--- src/rtl/decoder_scan_ctrl.sv ---
// decoder_scan_ctrl: scans enabled channels of a 3:8 decoder, dwelling per channel; define SCAN_BLANK_EN for a blank cycle between channels
module decoder_scan_ctrl #(
  parameter int DWELL_W = 8
) (
  input  logic               clk,
  input  logic               rst,
  input  logic               start,
  input  logic               stop,
  input  logic [DWELL_W-1:0] dwell,
  input  logic [7:0]         mask,
  output logic [2:0]         d,
  output logic               E,
  output logic               busy,
  output logic               wrap
);
  typedef enum logic [1:0] {IDLE, SCAN, BLANK} state_t;
  state_t state;
  logic [DWELL_W-1:0] cnt, ldwell;
  logic [7:0] lmask;
  logic [2:0] nxt, low;
  // next enabled channel above d (modulo 8), and lowest enabled channel of the start mask
  always_comb begin
    nxt = d;
    low = 3'd0;
    for (int k = 7; k >= 1; k--) nxt = lmask[3'(d + 3'(k))] ? 3'(d + 3'(k)) : nxt;
    for (int k = 7; k >= 0; k--) low = mask[k] ? 3'(k) : low;
  end
  // scan state machine with registered outputs; cnt holds remaining dwell cycles after the current one
  always_ff @(posedge clk) begin
    if (rst) begin
      state  <= IDLE;
      d      <= 3'd0;
      E      <= 1'b0;
      busy   <= 1'b0;
      wrap   <= 1'b0;
      cnt    <= '0;
      ldwell <= '0;
      lmask  <= '0;
    end else if (state == IDLE) begin
      wrap <= 1'b0;
      if (start && !stop && |mask) begin
        state  <= SCAN;
        lmask  <= mask;
        ldwell <= (dwell == '0) ? DWELL_W'(1) : dwell;
        cnt    <= (dwell == '0) ? '0 : dwell - 1'b1;
        d      <= low;
        E      <= 1'b1;
        busy   <= 1'b1;
      end
    end else if (stop) begin
      state <= IDLE;
      E     <= 1'b0;
      busy  <= 1'b0;
      wrap  <= 1'b0;
      cnt   <= '0;
    end else if (state == BLANK) begin
      state <= SCAN;
      E     <= 1'b1;
      wrap  <= 1'b0;
      cnt   <= ldwell - 1'b1;
    end else if (cnt != '0) begin
      cnt  <= cnt - 1'b1;
      wrap <= 1'b0;
    end else begin
      d    <= nxt;
      wrap <= nxt <= d;
`ifdef SCAN_BLANK_EN
      state <= BLANK;
      E     <= 1'b0;
`else
      cnt   <= ldwell - 1'b1;
`endif
    end
  end
endmodule
--- config.mk ---
export PLATFORM = asap7
export DESIGN_NAME = decoder_scan_ctrl
export DESIGN_NICKNAME = d
export VERILOG_FILES = /design/src/rtl/decoder_scan_ctrl.sv
export SDC_FILE = /design/constraint.sdc
export NUM_CORES = 1
export LEC_CHECK = 0
export ABC_CLOCK_PERIOD_IN_PS = 246
export BUFFER_PORTS_ARGS = -buffer_cell BUFx2_ASAP7_75t_R
export CAP_MARGIN = 20
export CORE_UTILIZATION = 50
export CORNER = BC
export DETAILED_ROUTE_END_ITERATION = 12
export GPL_TIMING_DRIVEN = 0
export PLACE_DENSITY = 0.72
export SLEW_MARGIN = 0
export SYNTH_ARGS = -nofsm -noshare
export SYNTH_HDL_FRONTEND = slang
export SYNTH_SLANG_ARGS = --single-unit
--- constraint.sdc ---
# times in ps, capacitances in fF
create_clock -name clk -period 246 [get_ports clk]
set_input_delay 0 -clock clk [delete_from_list [all_inputs] [get_ports clk]]
set_output_delay 0 -clock clk [all_outputs]
set_load 2 [all_outputs]
# Yosys cells after proc, flatten, opt, wreduce, memory -nomap -nowiden
# Index checks and enable logic that the tools add are counted.
# totals
in_bits	20
output_inout_bits	6
register_bits	32
# classes
mux	51
addsub	10
n_eq_ne	5
n_lt_le_gt_ge	8
reduce_logical	14
# op_table
cell	count
two-way mux 3 bit	20
two-way mux 8 bit	7
< comparator 3 x 4 -> 1 bit (second input constant)	7
subtractor 8 x 1 -> 8 bit (second input constant)	3
binary-select mux 1 bit (select 3 bit)	7
two-way mux 1 bit	13
adder 3 bit (second input constant)	4
zero test 8 bit	1
two-way mux 2 bit	4
nonzero test 8 bit	1
OR reduction 8 bit	1
adder 3 x 2 -> 3 bit (second input constant)	2
AND reduction 2 bit	3
OR reduction 5 bit	1
inequality test 2 x 1 -> 1 bit (second input constant)	2
inequality test 2 bit (second input constant)	2
AND reduction 4 bit	1
adder 3 x 1 -> 3 bit (second input constant)	1
less-or-equal comparator 3 bit	1
nonzero test 3 bit	1
== test 2 bit (second input constant)	1
logical AND 1 bit	2
zero test 2 bit	1
nonzero test 2 bit	1
zero test 1 bit	1

# Longest topological paths before layout
# Gate-level depths: netlist of run 1.
# depth
word_depth	14
depth_mapped	11

# Worst setup path after synthesis of run 1
# Ideal clock, no wire load.
# synth_timing
kind	register to register
from	reg d[1]
to	reg wrap
setup_ps	15.3
t_arrival_ps	242.9
path_slack_ps	-12.2
synth_period_minus_slack_ps	258.2
stages_incl_launch_ff	11
path_cell_list	DFFHQNx1 -> INVx1 -> BUFx4f -> OA211x2 -> AO21x1 -> OA21x2 -> OR3x1 -> AO21x2 -> AO221x1 -> MAJx2 -> NOR2x2
# synth_between
elab_chain_cells	11
# synth_lines
item	line	rtl
from (decl)	11	output logic [2:0] d,
from (signal assigned)	46	d <= low;
from (signal assigned)	65	d <= nxt;
adder 3 bit	25	for (int k = 7; k >= 1; k--) nxt = lmask[3'(d + 3'(k))] ? 3'(d + 3'(k)) : nxt;
binary-select mux 1 bit (select 3 bit)	25	
two-way mux 1 bit (not written as such)	25	
two-way mux 3 bit (7 in a row)	25	
less-or-equal comparator 3 bit (*)	66	wrap <= nxt <= d;
to (signal assigned)	35	wrap <= 1'b0;
to (signal assigned)	63	wrap <= 1'b0;
to (signal assigned)	66	
to (decl)	14	output logic wrap
# Every way passes the cells marked *; elsewhere a longest branch is shown, timed or not. The select of a mux whose other input is x is not followed.
# A chain may end at the register's enable or synchronous reset.

# Worst setup path after layout of run 1
# Ends and elaborated chain as after synthesis.

==> impl_metrics.py, run 1 <==
metrics = {
    "timing": {
        "fin_crit_ps": 257,
        "finClkSkew_ps": 4.60,
        "maxClockFrequency_mhz": 3890,
        "fin_ws_ps": -11.0,
        "hold_viol": 0,
        "fin_crit_sh_pct": 104,
        "finalMaxSlewViolations": 0,
        "rsz0062_at_grt": "yes",
        "max_slew.worst_pin.slew_ps": 42.8,
        "setup_viol": 4,
        "relSlewSlack_pct": 86.6,
        "tns_ps": -23.0,
    },
    "setup_path": {
        "end_kind": "flip-flop",
        "critPathMostFrequentCell": "OR3x1",
        "worst-path-buf-inv": 1,
        "endpoint": "wrap",
        "critical_path_class": "reg2reg",
        "rrSetupSlack_ps": -11,
        "r2r-end": "wrap",
        "crit_start": "d[1]",
        "reg2reg_depth": 10,
        "critical_path_arrival_ps": 287,
        "cpPeakStageDelay_ps": 53,
        "critical-path-slowest-cell": "DFFHQNx2",
        "r2r_start": "d[1]",
        "path_cells": "BUFx3 -> AND2x4 -> XNOR2x2 -> OR3x1 -> AND3x1 -> OR3x1 -> AO21x2 -> AO221x1 -> MAJx2 -> NOR2x2",
        "cp.depth": 10,
        "cp.required_ps": 276,
        "cp_max_fo": 5,
        "cp_top_family": "simple AND/OR/NAND/NOR gates",
        "cp-start-kind": "flip-flop",
    },
    "grt": {
        "grtUsageTotal_pct": 9.12,
        "globalRouteOverflowTotal": 0,
        "grt_max_degree": 11,
        "first_global_vias": 2841,
        "grt_pass1_wl_microns": 1320,
    },
    "cells_and_area": {
        "drive_above_1_share_pct": 54.6,
        "fill_cells": 373,
        "finalInstanceArea_sq_um": 45.8,
        "multi_input_area_sq_um": 24.1,
        "final_nets": 413,
        "antenna_cells": 0,
        "regArea_sq_um": 8.78,
        "area_growth_pct": 29.3,
    },
    "synthesis": {
        "synth_compound_area_share_pct": 36.1,
        "yosysWarnings": 1,
        "synth_top_flop_cell": "DFFHQNx1",
        "synth_simple_gate_area_share_pct": 23.2,
        "ys_ff_latch": 30,
        "synth_nets": 319,
        "synth_area_sq_um": 35.4,
        "yosys.cell_types.count": 36,
        "syn-instance-count": 299,
        "synth.avg_cell_area_sq_um": 0.119,
        "synth_xor_area_share_pct": 6.83,
        "synth_comb_area_leader": "compound AO/OA/AOI/OAI gates",
        "synthAdderAreaFrac_pct": 0.370,
        "async_flop_share_pct": 0,
        "seq_area_frac_synth_pct": 24.7,
    },
    "detailed_routing": {
        "drt-initial-drc-count": 53,
        "drc": 0,
        "drt-wirelength-per-cell_microns": 1.83,
        "wl_m2_microns": 334,
        "vias": 3214,
        "first_pass_iters": 4,
        "viasPerCell": 7.08,
        "m4_length_microns": 86,
        "drt_wl_total_microns": 832,
        "drtAntennaViolNets": 0,
        "wl_m3_microns": 394,
    },
    "clocking": {
        "clockBufferDepth": 2,
        "clk_latency_ps": 38,
        "h-tree-depth": 2,
        "tritoncts": "done",
        "cts-root-buf": "BUFx2",
        "cts.sinks": 30,
        "cts.clk_slew.worst_paths_ps": 22,
        "cts_buffers": 5,
    },
    "place": {
        "port_buffers": 25,
        "hpwl_microns": 589,
        "post_dp_cell_area_sq_um": 39.1,
        "place.gp.congestion": 0.559,
    },
    "power": {
        "p_int_mw": 0.535,
        "ir_drop_mv": 5.74,
        "p_sw_mw": 0.252,
        "p_per_area_nw_per_um2": 17200,
        "p_seq_share_pct": 27.0,
        "clkPwrFrac_pct": 24.0,
        "leakage_nw": 31.4,
        "switching_share_pct": 32.0,
        "comb_power_share_pct": 49.0,
    },
    "outcome": {
        "status": "finished with violations",
        "violations": "setup timing",
    },
    "min_path": {
        "min-delay-start": "mask[0]",
        "min_path_type": "in2reg",
    },
    "floorplan": {
        "start_util_pct": 52.3,
        "rows": 30,
        "die_h_microns": 10.4,
        "coreArea_sq_um": 67.8,
        "fp.dieW_microns": 10.4,
        "boundaryPins": 26,
        "dieArea_sq_um": 109,
    },
    "job": {
        "max_cap_violations": 0,
    },
}
-- layout make-up --
type                       instances  area share [%]
buffer                            18            3.95
clock buffer                       8            2.51
inverter                          32            3.12
sequential                        30            19.2
tap                               60            3.82
multi-input combinational        219            52.6
timing repair buffer              87            14.8
-- stage by stage --
stage	utilization (%)	power (mW)	std cells	hold WS, ps	worst slack, ps
CTS	66.8	0.777	448	0.237	-8.62
global route	67.6	0.806	454	5.55	-15.5
global placement	57.6	0.534	384	24.0	-23.4
finish	67.6	0.786	454	6.36	-11.0
detailed placement	57.6	0.536	384	23.9	-25.9
floorplan	-	0.497	299	5.97	-8.64
-- tightest hold or removal path, cell delays in order --
cell    delay [ps]
BUFx2           10
BUFx2           13
INVx1            6
AO21x1          15
AND4x1          12
-- cell usage after synthesis (6+ instances only) --
cell type / count / area share, %
AO21x1: 25 / 6.2
AND2x2: 7 / 1.7
OR3x1: 18 / 4.4
OA21x2: 23 / 6.6
NAND2x1: 29 / 7.2
AND4x1: 6 / 1.7
BUFx2: 12 / 2.5
OA211x2: 37 / 12
DFFHQNx1: 30 / 25
AND3x1: 11 / 2.7
NOR2x1: 8 / 2.0
INVx1: 31 / 3.8
AO221x1: 7 / 2.9
XNOR2x2: 13 / 5.9
-- kinds of logic (layout without fill, tap and decap cells) --
kind of cell | Yosys count | after routing
buffers and inverters | 50 | 145
flip-flops | 30 | 30
AO/OA/AOI/OAI | 113 | 113
AND/OR/NAND/NOR | 90 | 90
XOR/XNOR | 15 | 15
adder cells (fa/ha/maj) | 1 | 1
-- timing repair --
| item | in CTS | in global routing |
|---|---|---|
| setup endpoints to repair | 6 | 6 |
| pin swaps | 14 | 5 |
| endpoints found under the hold margin | 20 | 1 |
| resized for setup | 14 | 0 |
| setup buffers | 22 | 5 |
| hold buffers | 34 | 1 |
-- layout by cell type, fill, tap and decap left out, types with 2 or more instances in the layout --
| master | netlist | final |
|---|---|---|
| NAND2x2 | 1 | 2 |
| AOI211x1 | 2 | 2 |
| AND4x1 | 6 | 6 |
| DFFHQNx1 | 30 | 28 |
| OAI21x1 | 5 | 5 |
| NOR2x1 | 8 | 8 |
| OA211x2 | 37 | 37 |
| XNOR2x2 | 13 | 13 |
| AND2x2 | 7 | 6 |
| AOI221x1 | 3 | 3 |
| BUFx3 | 2 | 29 |
| AO21x2 | 2 | 3 |
| INVx2 | 1 | 2 |
| OR3x1 | 18 | 17 |
| INVx1 | 31 | 30 |
| NAND2x1 | 29 | 28 |
| DFFHQNx2 | 0 | 2 |
| AND3x4 | 0 | 2 |
| AO21x1 | 25 | 24 |
| AO32x1 | 2 | 2 |
| OA21x2 | 23 | 23 |
| AOI21x1 | 5 | 5 |
| BUFx2 | 12 | 75 |
| BUFx4f | 1 | 2 |
| OR4x1 | 2 | 2 |
| AND3x1 | 11 | 9 |
| BUFx6f | 2 | 4 |
| AO221x1 | 7 | 7 |
| OR2x2 | 5 | 5 |
-- metal layers --
layer  global-route usage (%)  part of all wire [%]  vias up
M5                       1.58                   1.9        0
M7                          0                     0        -
M4                       2.37                    10       22
M1                          -                     -     1261
M2                       22.4                    40     1719
M6                          0                     0        0
M3                       17.8                    47      212
-- sequential cells by signal, summed over array words and instances, names as in the netlist --
register and flops:
state 1, busy 1, d 3, wrap 1, cnt 8, ldwell 8
lmask 8
-- worst min path at each step --
| stage | to | slack, ps | cells after the start |
|---|---|---|---|
| 2_1_floorplan | cnt[2] | 6 | 2 |
| 3_3_place_gp | d[2] | 24 | 3 |
| 3_5_place_dp | d[2] | 24 | 3 |
| 4_1_cts | ldwell[7] | 0.2 | 3 |
| 5_1_grt | ldwell[2] | 6 | 4 |
| 6_report | d[0] | 6 | 5 |
-- power groups by stage --
stage               Clock, mW  Combinational (mW)  Sequential, mW
floorplan                   0               0.278           0.220
global placement            0               0.313           0.221
detailed placement          0               0.315           0.222
CTS                     0.189               0.376           0.212
global route            0.194               0.398           0.213
finish                  0.189               0.385           0.212
(Power assumes the default switching activity.)
==> inputs of run 2 (changes only) <==
--- a/config.mk
+++ b/config.mk
@@ -5,6 +5,7 @@
 export SDC_FILE = /design/constraint.sdc
 export NUM_CORES = 1
 export LEC_CHECK = 0
+export ABC_AREA = 1
 export ABC_CLOCK_PERIOD_IN_PS = 246
 export BUFFER_PORTS_ARGS = -buffer_cell BUFx2_ASAP7_75t_R
 export CAP_MARGIN = 20
==> impl_metrics.py, run 2 <==
metrics = {
    "outcome": {
        "status": "finished with violations",
        "violations": "setup timing",
    },
    "floorplan": {
        "dieArea_sq_um": 115,
        "coreArea_sq_um": 75.1,
        "rows": 32,
        "die_h_microns": 10.7,
        "boundaryPins": 26,
        "start_util_pct": 50.9,
        "fp.dieW_microns": 10.7,
    },
    "synthesis": {
        "synth_top_flop_cell": "DFFHQNx1",
        "synth_area_leaders": "DFFHQNx1 (23%), AOI21x1 (9.5%), OAI21x1 (8.5%)",
        "synth_nets": 345,
        "yosys.cell_types.count": 31,
        "syn-instance-count": 325,
        "synth_area_leader_cell": "DFFHQNx1",
        "synth.most_common_cell": "INVx1",
        "synth.avg_cell_area_sq_um": 0.118,
        "yosysWarnings": 1,
        "synthDominantCellAreaShare_pct": 22.9,
        "seq_area_frac_synth_pct": 22.9,
        "synth_area_sq_um": 38.2,
        "ys_ff_latch": 30,
        "synthTopCellsByCount": "INVx1 (40), NAND2x1 (37), AOI21x1 (31), DFFHQNx1 (30)",
        "async_flop_share_pct": 0,
    },
    "setup_path": {
        "cp_max_fo": 7,
        "rrSetupSlack_ps": -0.8,
        "r2r-end": "wrap",
        "r2r_start": "d[0]",
        "cp-start-kind": "flip-flop",
        "end_kind": "flip-flop",
        "critical_path_class": "reg2reg",
        "reg2reg_depth": 16,
        "crit_start": "d[0]",
        "endpoint": "wrap",
        "critical_path_arrival_ps": 276,
        "cp.required_ps": 275,
    },
    "place": {
        "pre_cts_slack_ps": -8.58,
        "post_dp_cell_area_sq_um": 41.8,
        "hpwl_microns": 561,
        "port_buffers": 24,
        "place.gp.congestion": 0.526,
    },
    "timing": {
        "tns_ps": -0.815,
        "finClkSkew_ps": 3.31,
        "hold_viol": 0,
        "fin_crit_sh_pct": 100,
        "max_slew.worst_pin.slew_ps": 71.2,
        "relSlewSlack_pct": 77.7,
        "finalMaxSlewViolations": 0,
        "rsz0062_at_grt": "yes",
        "setup_viol": 1,
        "whs_ps": 1.68,
        "fin_crit_ps": 247,
        "maxClockFrequency_mhz": 4050,
        "fin_ws_ps": -0.815,
    },
    "clocking": {
        "cts.sinks": 30,
        "clockBufferDepth": 2,
        "clk_latency_ps": 37,
        "tritoncts": "done",
        "cts-root-buf": "BUFx2",
        "cts_buffers": 5,
        "h-tree-depth": 2,
        "cts.clk_slew.worst_paths_ps": 20,
    },
    "grt": {
        "grt_pass1_wl_microns": 1250,
        "grtUsageTotal_pct": 8.41,
        "grt_max_degree": 11,
        "first_global_vias": 2886,
        "globalRouteOverflowTotal": 0,
    },
    "cells_and_area": {
        "area_growth_pct": 23.9,
        "finalInstanceArea_sq_um": 47.3,
        "fill_cells": 422,
        "drive_above_1_share_pct": 43.3,
        "final_common_cell": "BUFx2",
        "most-common-layout-cells": "BUFx2 (70), INVx1 (40), NAND2x1 (34)",
        "final_nets": 436,
        "utilization_pct": 63.0,
        "top_regs": "cnt: 8 flops, ldwell: 8 flops, lmask: 8 flops",
        "antenna_cells": 0,
    },
    "detailed_routing": {
        "wl_m2_microns": 286,
        "drt_wl_total_microns": 750,
        "drc": 0,
        "drt-initial-drc-count": 43,
        "first_pass_iters": 2,
        "drt-wirelength-per-cell_microns": 1.56,
        "viasPerCell": 6.33,
        "drtAntennaViolNets": 0,
        "m4_length_microns": 45,
        "vias": 3038,
        "wl_m3_microns": 402,
    },
    "min_path": {
        "min_path_type": "in2reg",
    },
    "power": {
        "leakage_nw": 32.1,
        "ir_drop_mv": 3.05,
        "p_per_area_nw_per_um2": 13800,
    },
    "job": {
        "max_cap_violations": 0,
    },
}
-- run 2: cell count changes in the layout (fill, tap and decap cells not counted), sizes merged, moves of 10 or more --
cell   previous run  this run
BUF             113       103
NOR2              9        28
OR3              18         0
AOI21             5        31
OA211            37         2
OAI21             5        28
NAND2            30        44
INV              32        48
XNOR2            14         2
-- run 2: report_power, final --
part	total [mW]	internal [mW]	switching, mW
clock network	0.0992	0.0377	0.0615
registers	0.212	0.201	0.0104
logic	0.345	0.156	0.189
total	0.656	0.395	0.261
-- run 2: how the worst min path moves through the flow --
| stage | from | to | slack (ps) | cells after the start |
|---|---|---|---|---|
| after floorplan | dwell[0] | ldwell[0] | 2 | 2 |
| after global routing | dwell[6] | ldwell[6] | 2 | 5 |
| after CTS | dwell[3] | ldwell[3] | 0.8 | 5 |
| after global placement | mask[2] | lmask[2] | 19 | 2 |
| final | dwell[3] | ldwell[3] | 2 | 5 |
| after detailed placement | mask[2] | lmask[2] | 19 | 2 |
-- run 2: cell families (layout without fill, tap and decap cells) --
family / count (synthesis) / count (layout) / share of synthesized area [%]
buffers and inverters: 60 / 151 / 10.9
xor gates and xnor gates: 8 / 8 / 3.47
and+or+nand+nor: 103 / 103 / 27.3
DFF: 30 / 30 / 22.9
AOI/OAI and AO/OA: 124 / 124 / 35.4
-- run 2: through the flow --
step	power, mW	std cells
5_1_grt	0.675	480
3_3_place_gp	0.516	413
4_1_cts	0.633	464
2_1_floorplan	0.485	325
3_5_place_dp	0.518	413
6_report	0.656	480
-- run 2: what timing repair did --
item,4_1_cts,5_1_grt
setup buffers,12,16
endpoints found under the setup margin,1,6
hold buffers,32,0
endpoints found under the hold margin,21,0
resized for setup,5,3
pin swaps,13,24
-- run 2: final cells by class --
cell class	count	area [sq um]	share of cell area [%]
Buffer	12	1.74	3.66
Timing Repair Buffer	84	6.53	13.8
Inverter	48	2.36	4.99
Clock buffer	7	0.510	1.08
Multi-Input combinational cell	235	25.6	54.0
Sequential cell	30	8.75	18.5
Tap cell	64	1.87	3.94
-- run 2: critical path, stage by stage, from the launching register on --
cell and delay (ps):
DFFHQNx1 41, BUFx12 22, INVx6 8, BUFx12f 15
NAND2x2 10, NAND2x2 7, NAND2x1 13, AO21x1 19
AND2x4 16, NAND2x2 7, NOR2x2 7, OAI21x1 12
INVx1 11, OAI21x1 13, AOI21x1 11, NOR2x1 14
NOR2x2 7
-- run 2: layer usage --
| metal | share of wire, % | track usage (%) | vias up |
|---|---|---|---|
| M3 | 54 | 18.8 | 112 |
| M7 | 0 | 0 | - |
| M2 | 38 | 17.9 | 1656 |
| M4 | 6.0 | 1.94 | 22 |
| M6 | 0 | 0 | 0 |
| M5 | 2.1 | 1.75 | 0 |
| M1 | - | - | 1248 |
==> inputs of run 3 (changes only) <==
--- a/config.mk
+++ b/config.mk
@@ -13,7 +13,7 @@
 export CORNER = BC
 export DETAILED_ROUTE_END_ITERATION = 12
 export GPL_TIMING_DRIVEN = 0
-export PLACE_DENSITY = 0.72
+export PLACE_DENSITY = 0.7
 export SLEW_MARGIN = 0
 export SYNTH_ARGS = -nofsm -noshare
 export SYNTH_HDL_FRONTEND = slang
==> impl_metrics.py, run 3 (synthesis gave the netlist of run 2 again) <==
metrics = {
    "clocking": {
        "clk_latency_ps": 37,
        "cts_buffers": 5,
        "cts.sinks": 30,
        "clockBufferDepth": 2,
        "h-tree-depth": 2,
        "cts.clk_slew.worst_paths_ps": 22,
        "cts-root-buf": "BUFx2",
        "tritoncts": "done",
    },
    "grt": {
        "first_global_vias": 2809,
        "globalRouteOverflowTotal": 0,
        "grt_max_degree": 11,
        "grt_pass1_wl_microns": 1230,
        "grtUsageTotal_pct": 8.30,
    },
    "power": {
        "clkPwrFrac_pct": 19.8,
        "leakage_nw": 31.3,
        "p_seq_share_pct": 31.1,
        "p_sw_mw": 0.261,
        "switching_share_pct": 38.4,
        "p_total_mw": 0.680,
        "comb_power_share_pct": 49.2,
        "p_int_mw": 0.419,
        "ir_drop_mv": 3.68,
        "p_per_area_nw_per_um2": 14500,
    },
    "detailed_routing": {
        "wl_m2_microns": 306,
        "viasPerCell": 6.27,
        "m4_length_microns": 49,
        "drt-wirelength-per-cell_microns": 1.55,
        "first_pass_iters": 3,
        "drc": 0,
        "wl_m3_microns": 357,
        "vias": 2964,
        "drtAntennaViolNets": 0,
        "drt-initial-drc-count": 38,
        "maxUsedRoutingLayer": "M5",
        "drt_wl_total_microns": 732,
    },
    "setup_path": {
        "crit_start": "d[0]",
        "cp_top_family": "simple AND/OR/NAND/NOR gates",
        "critical_path_class": "reg2reg",
        "critical-path-slowest-cell": "DFFHQNx1",
        "cp_max_fo": 8,
        "critical_path_arrival_ps": 278,
        "cp-start-kind": "flip-flop",
        "cpPeakStageDelay_ps": 41,
        "cp.required_ps": 276,
        "worst-path-buf-inv": 2,
        "r2r_start": "d[0]",
        "path_cells": "BUFx12 -> BUFx12f -> NAND2x2 -> OAI21x1 -> OR2x2 -> AOI21x1 -> NOR2x2 -> NAND2x1 -> NOR2x1 -> OAI21x1 -> NAND3x1 -> AOI21x1 -> NOR2x1 -> NOR2x2",
        "end_kind": "flip-flop",
    },
    "timing": {
        "finClkSkew_ps": 2.82,
        "max_slew.worst_pin.slew_ps": 71.4,
        "rsz0062_at_grt": "yes",
        "finalMaxSlewViolations": 0,
        "hold_viol": 0,
        "setup_viol": 2,
        "tns_ps": -2.87,
        "maxClockFrequency_mhz": 4030,
        "relSlewSlack_pct": 77.7,
        "fin_crit_sh_pct": 101,
        "fin_crit_ps": 248,
        "fin_ws_ps": -2.18,
    },
    "outcome": {
        "violations": "setup timing",
        "status": "finished with violations",
    },
    "cells_and_area": {
        "area_growth_pct": 22.6,
        "regArea_sq_um": 8.75,
        "final_common_cell": "BUFx2",
        "final_cells": 473,
        "final_nets": 428,
        "drive_above_1_share_pct": 42.1,
        "antenna_cells": 0,
        "multi_input_area_sq_um": 25.5,
        "fill_cells": 415,
        "most-common-layout-cells": "BUFx2 (70), INVx1 (40), NAND2x1 (36)",
        "top_regs": "cnt: 8 flops, ldwell: 8 flops, lmask: 8 flops",
        "finalInstanceArea_sq_um": 46.8,
    },
    "floorplan": {
        "rows": 32,
        "fp.dieW_microns": 10.7,
        "start_util_pct": 50.9,
        "coreArea_sq_um": 75.1,
        "dieArea_sq_um": 115,
        "die_h_microns": 10.7,
        "boundaryPins": 26,
    },
    "place": {
        "placedCellCount": 413,
        "hpwl_microns": 564,
        "post_dp_cell_area_sq_um": 41.8,
        "place.gp.congestion": 0.546,
        "port_buffers": 24,
    },
    "job": {
        "max_cap_violations": 0,
    },
    "min_path": {
        "min-delay-start": "dwell[6]",
        "min_path_type": "in2reg",
    },
}
## run 3: changes by cell type in the layout (fill, tap and decap cells not counted), sizes merged
cell | before | now
BUF | 103 | 96
## run 3: what timing repair did
action                                 in CTS  in global routing
resized for setup                           1                  3
pin swaps                                   7                 18
setup endpoints to repair                   2                  6
endpoints found under the hold margin      23                  0
cloned                                      0                  0
hold buffers                               33                  0
setup buffers                               6                 13
## run 3: tightest hold or removal path, delay by kind of cell
kind / cells / cell delay, ps
buffers and inverters: 3 / 32
AOI/OAI and AO/OA: 2 / 20
## run 3: layout make-up
class / count / share of cell area [%]
timing repair buffer: 76 / 12.4
sequential: 30 / 18.7
multi-input combinational: 235 / 54.4
tap: 64 / 3.98
buffer: 12 / 3.83
inverter: 48 / 5.01
clock buffer: 8 / 1.68
## run 3: final timing paths
| path | end | slack [ps] | depth (start not counted) |
|---|---|---|---|
| worst max-delay path | wrap | -2 | 14 |
| worst min-delay path | ldwell[6] | 1 | 5 |
| worst max register to register | wrap | -2 | 14 |
| worst min register to register | ldwell[5] | 36 | 1 |
## run 3: through the flow
stage / hold WS (ps) / utilization [%] / setup WS (ps)
final: 1.29 / 62.4 / -2.18
after floorplan: 2.35 / - / 4.83
after detailed placement: 19.3 / 55.7 / -11.8
after global routing: 0.721 / 62.4 / -12.9
after global placement: 19.1 / 55.7 / -9.95
after CTS: 0.315 / 60.6 / -2.84
## run 3: routing by layer
| metal | track usage [%] | vias up |
|---|---|---|
| M1 | - | 1234 |
| M2 | 19.0 | 1603 |
| M3 | 17.1 | 109 |
| M4 | 2.22 | 18 |
| M5 | 1.90 | 0 |
| M6 | 0 | 0 |
| M7 | 0 | - |
## run 3: power by group through the flow
| stage | Clock [mW] | Sequential (mW) | Combinational, mW |
|---|---|---|---|
| 2_1_floorplan | 0 | 0.219 | 0.266 |
| 3_3_place_gp | 0 | 0.220 | 0.295 |
| 3_5_place_dp | 0 | 0.220 | 0.298 |
| 4_1_cts | 0.135 | 0.212 | 0.317 |
| 5_1_grt | 0.142 | 0.212 | 0.348 |
| 6_report | 0.135 | 0.211 | 0.334 |
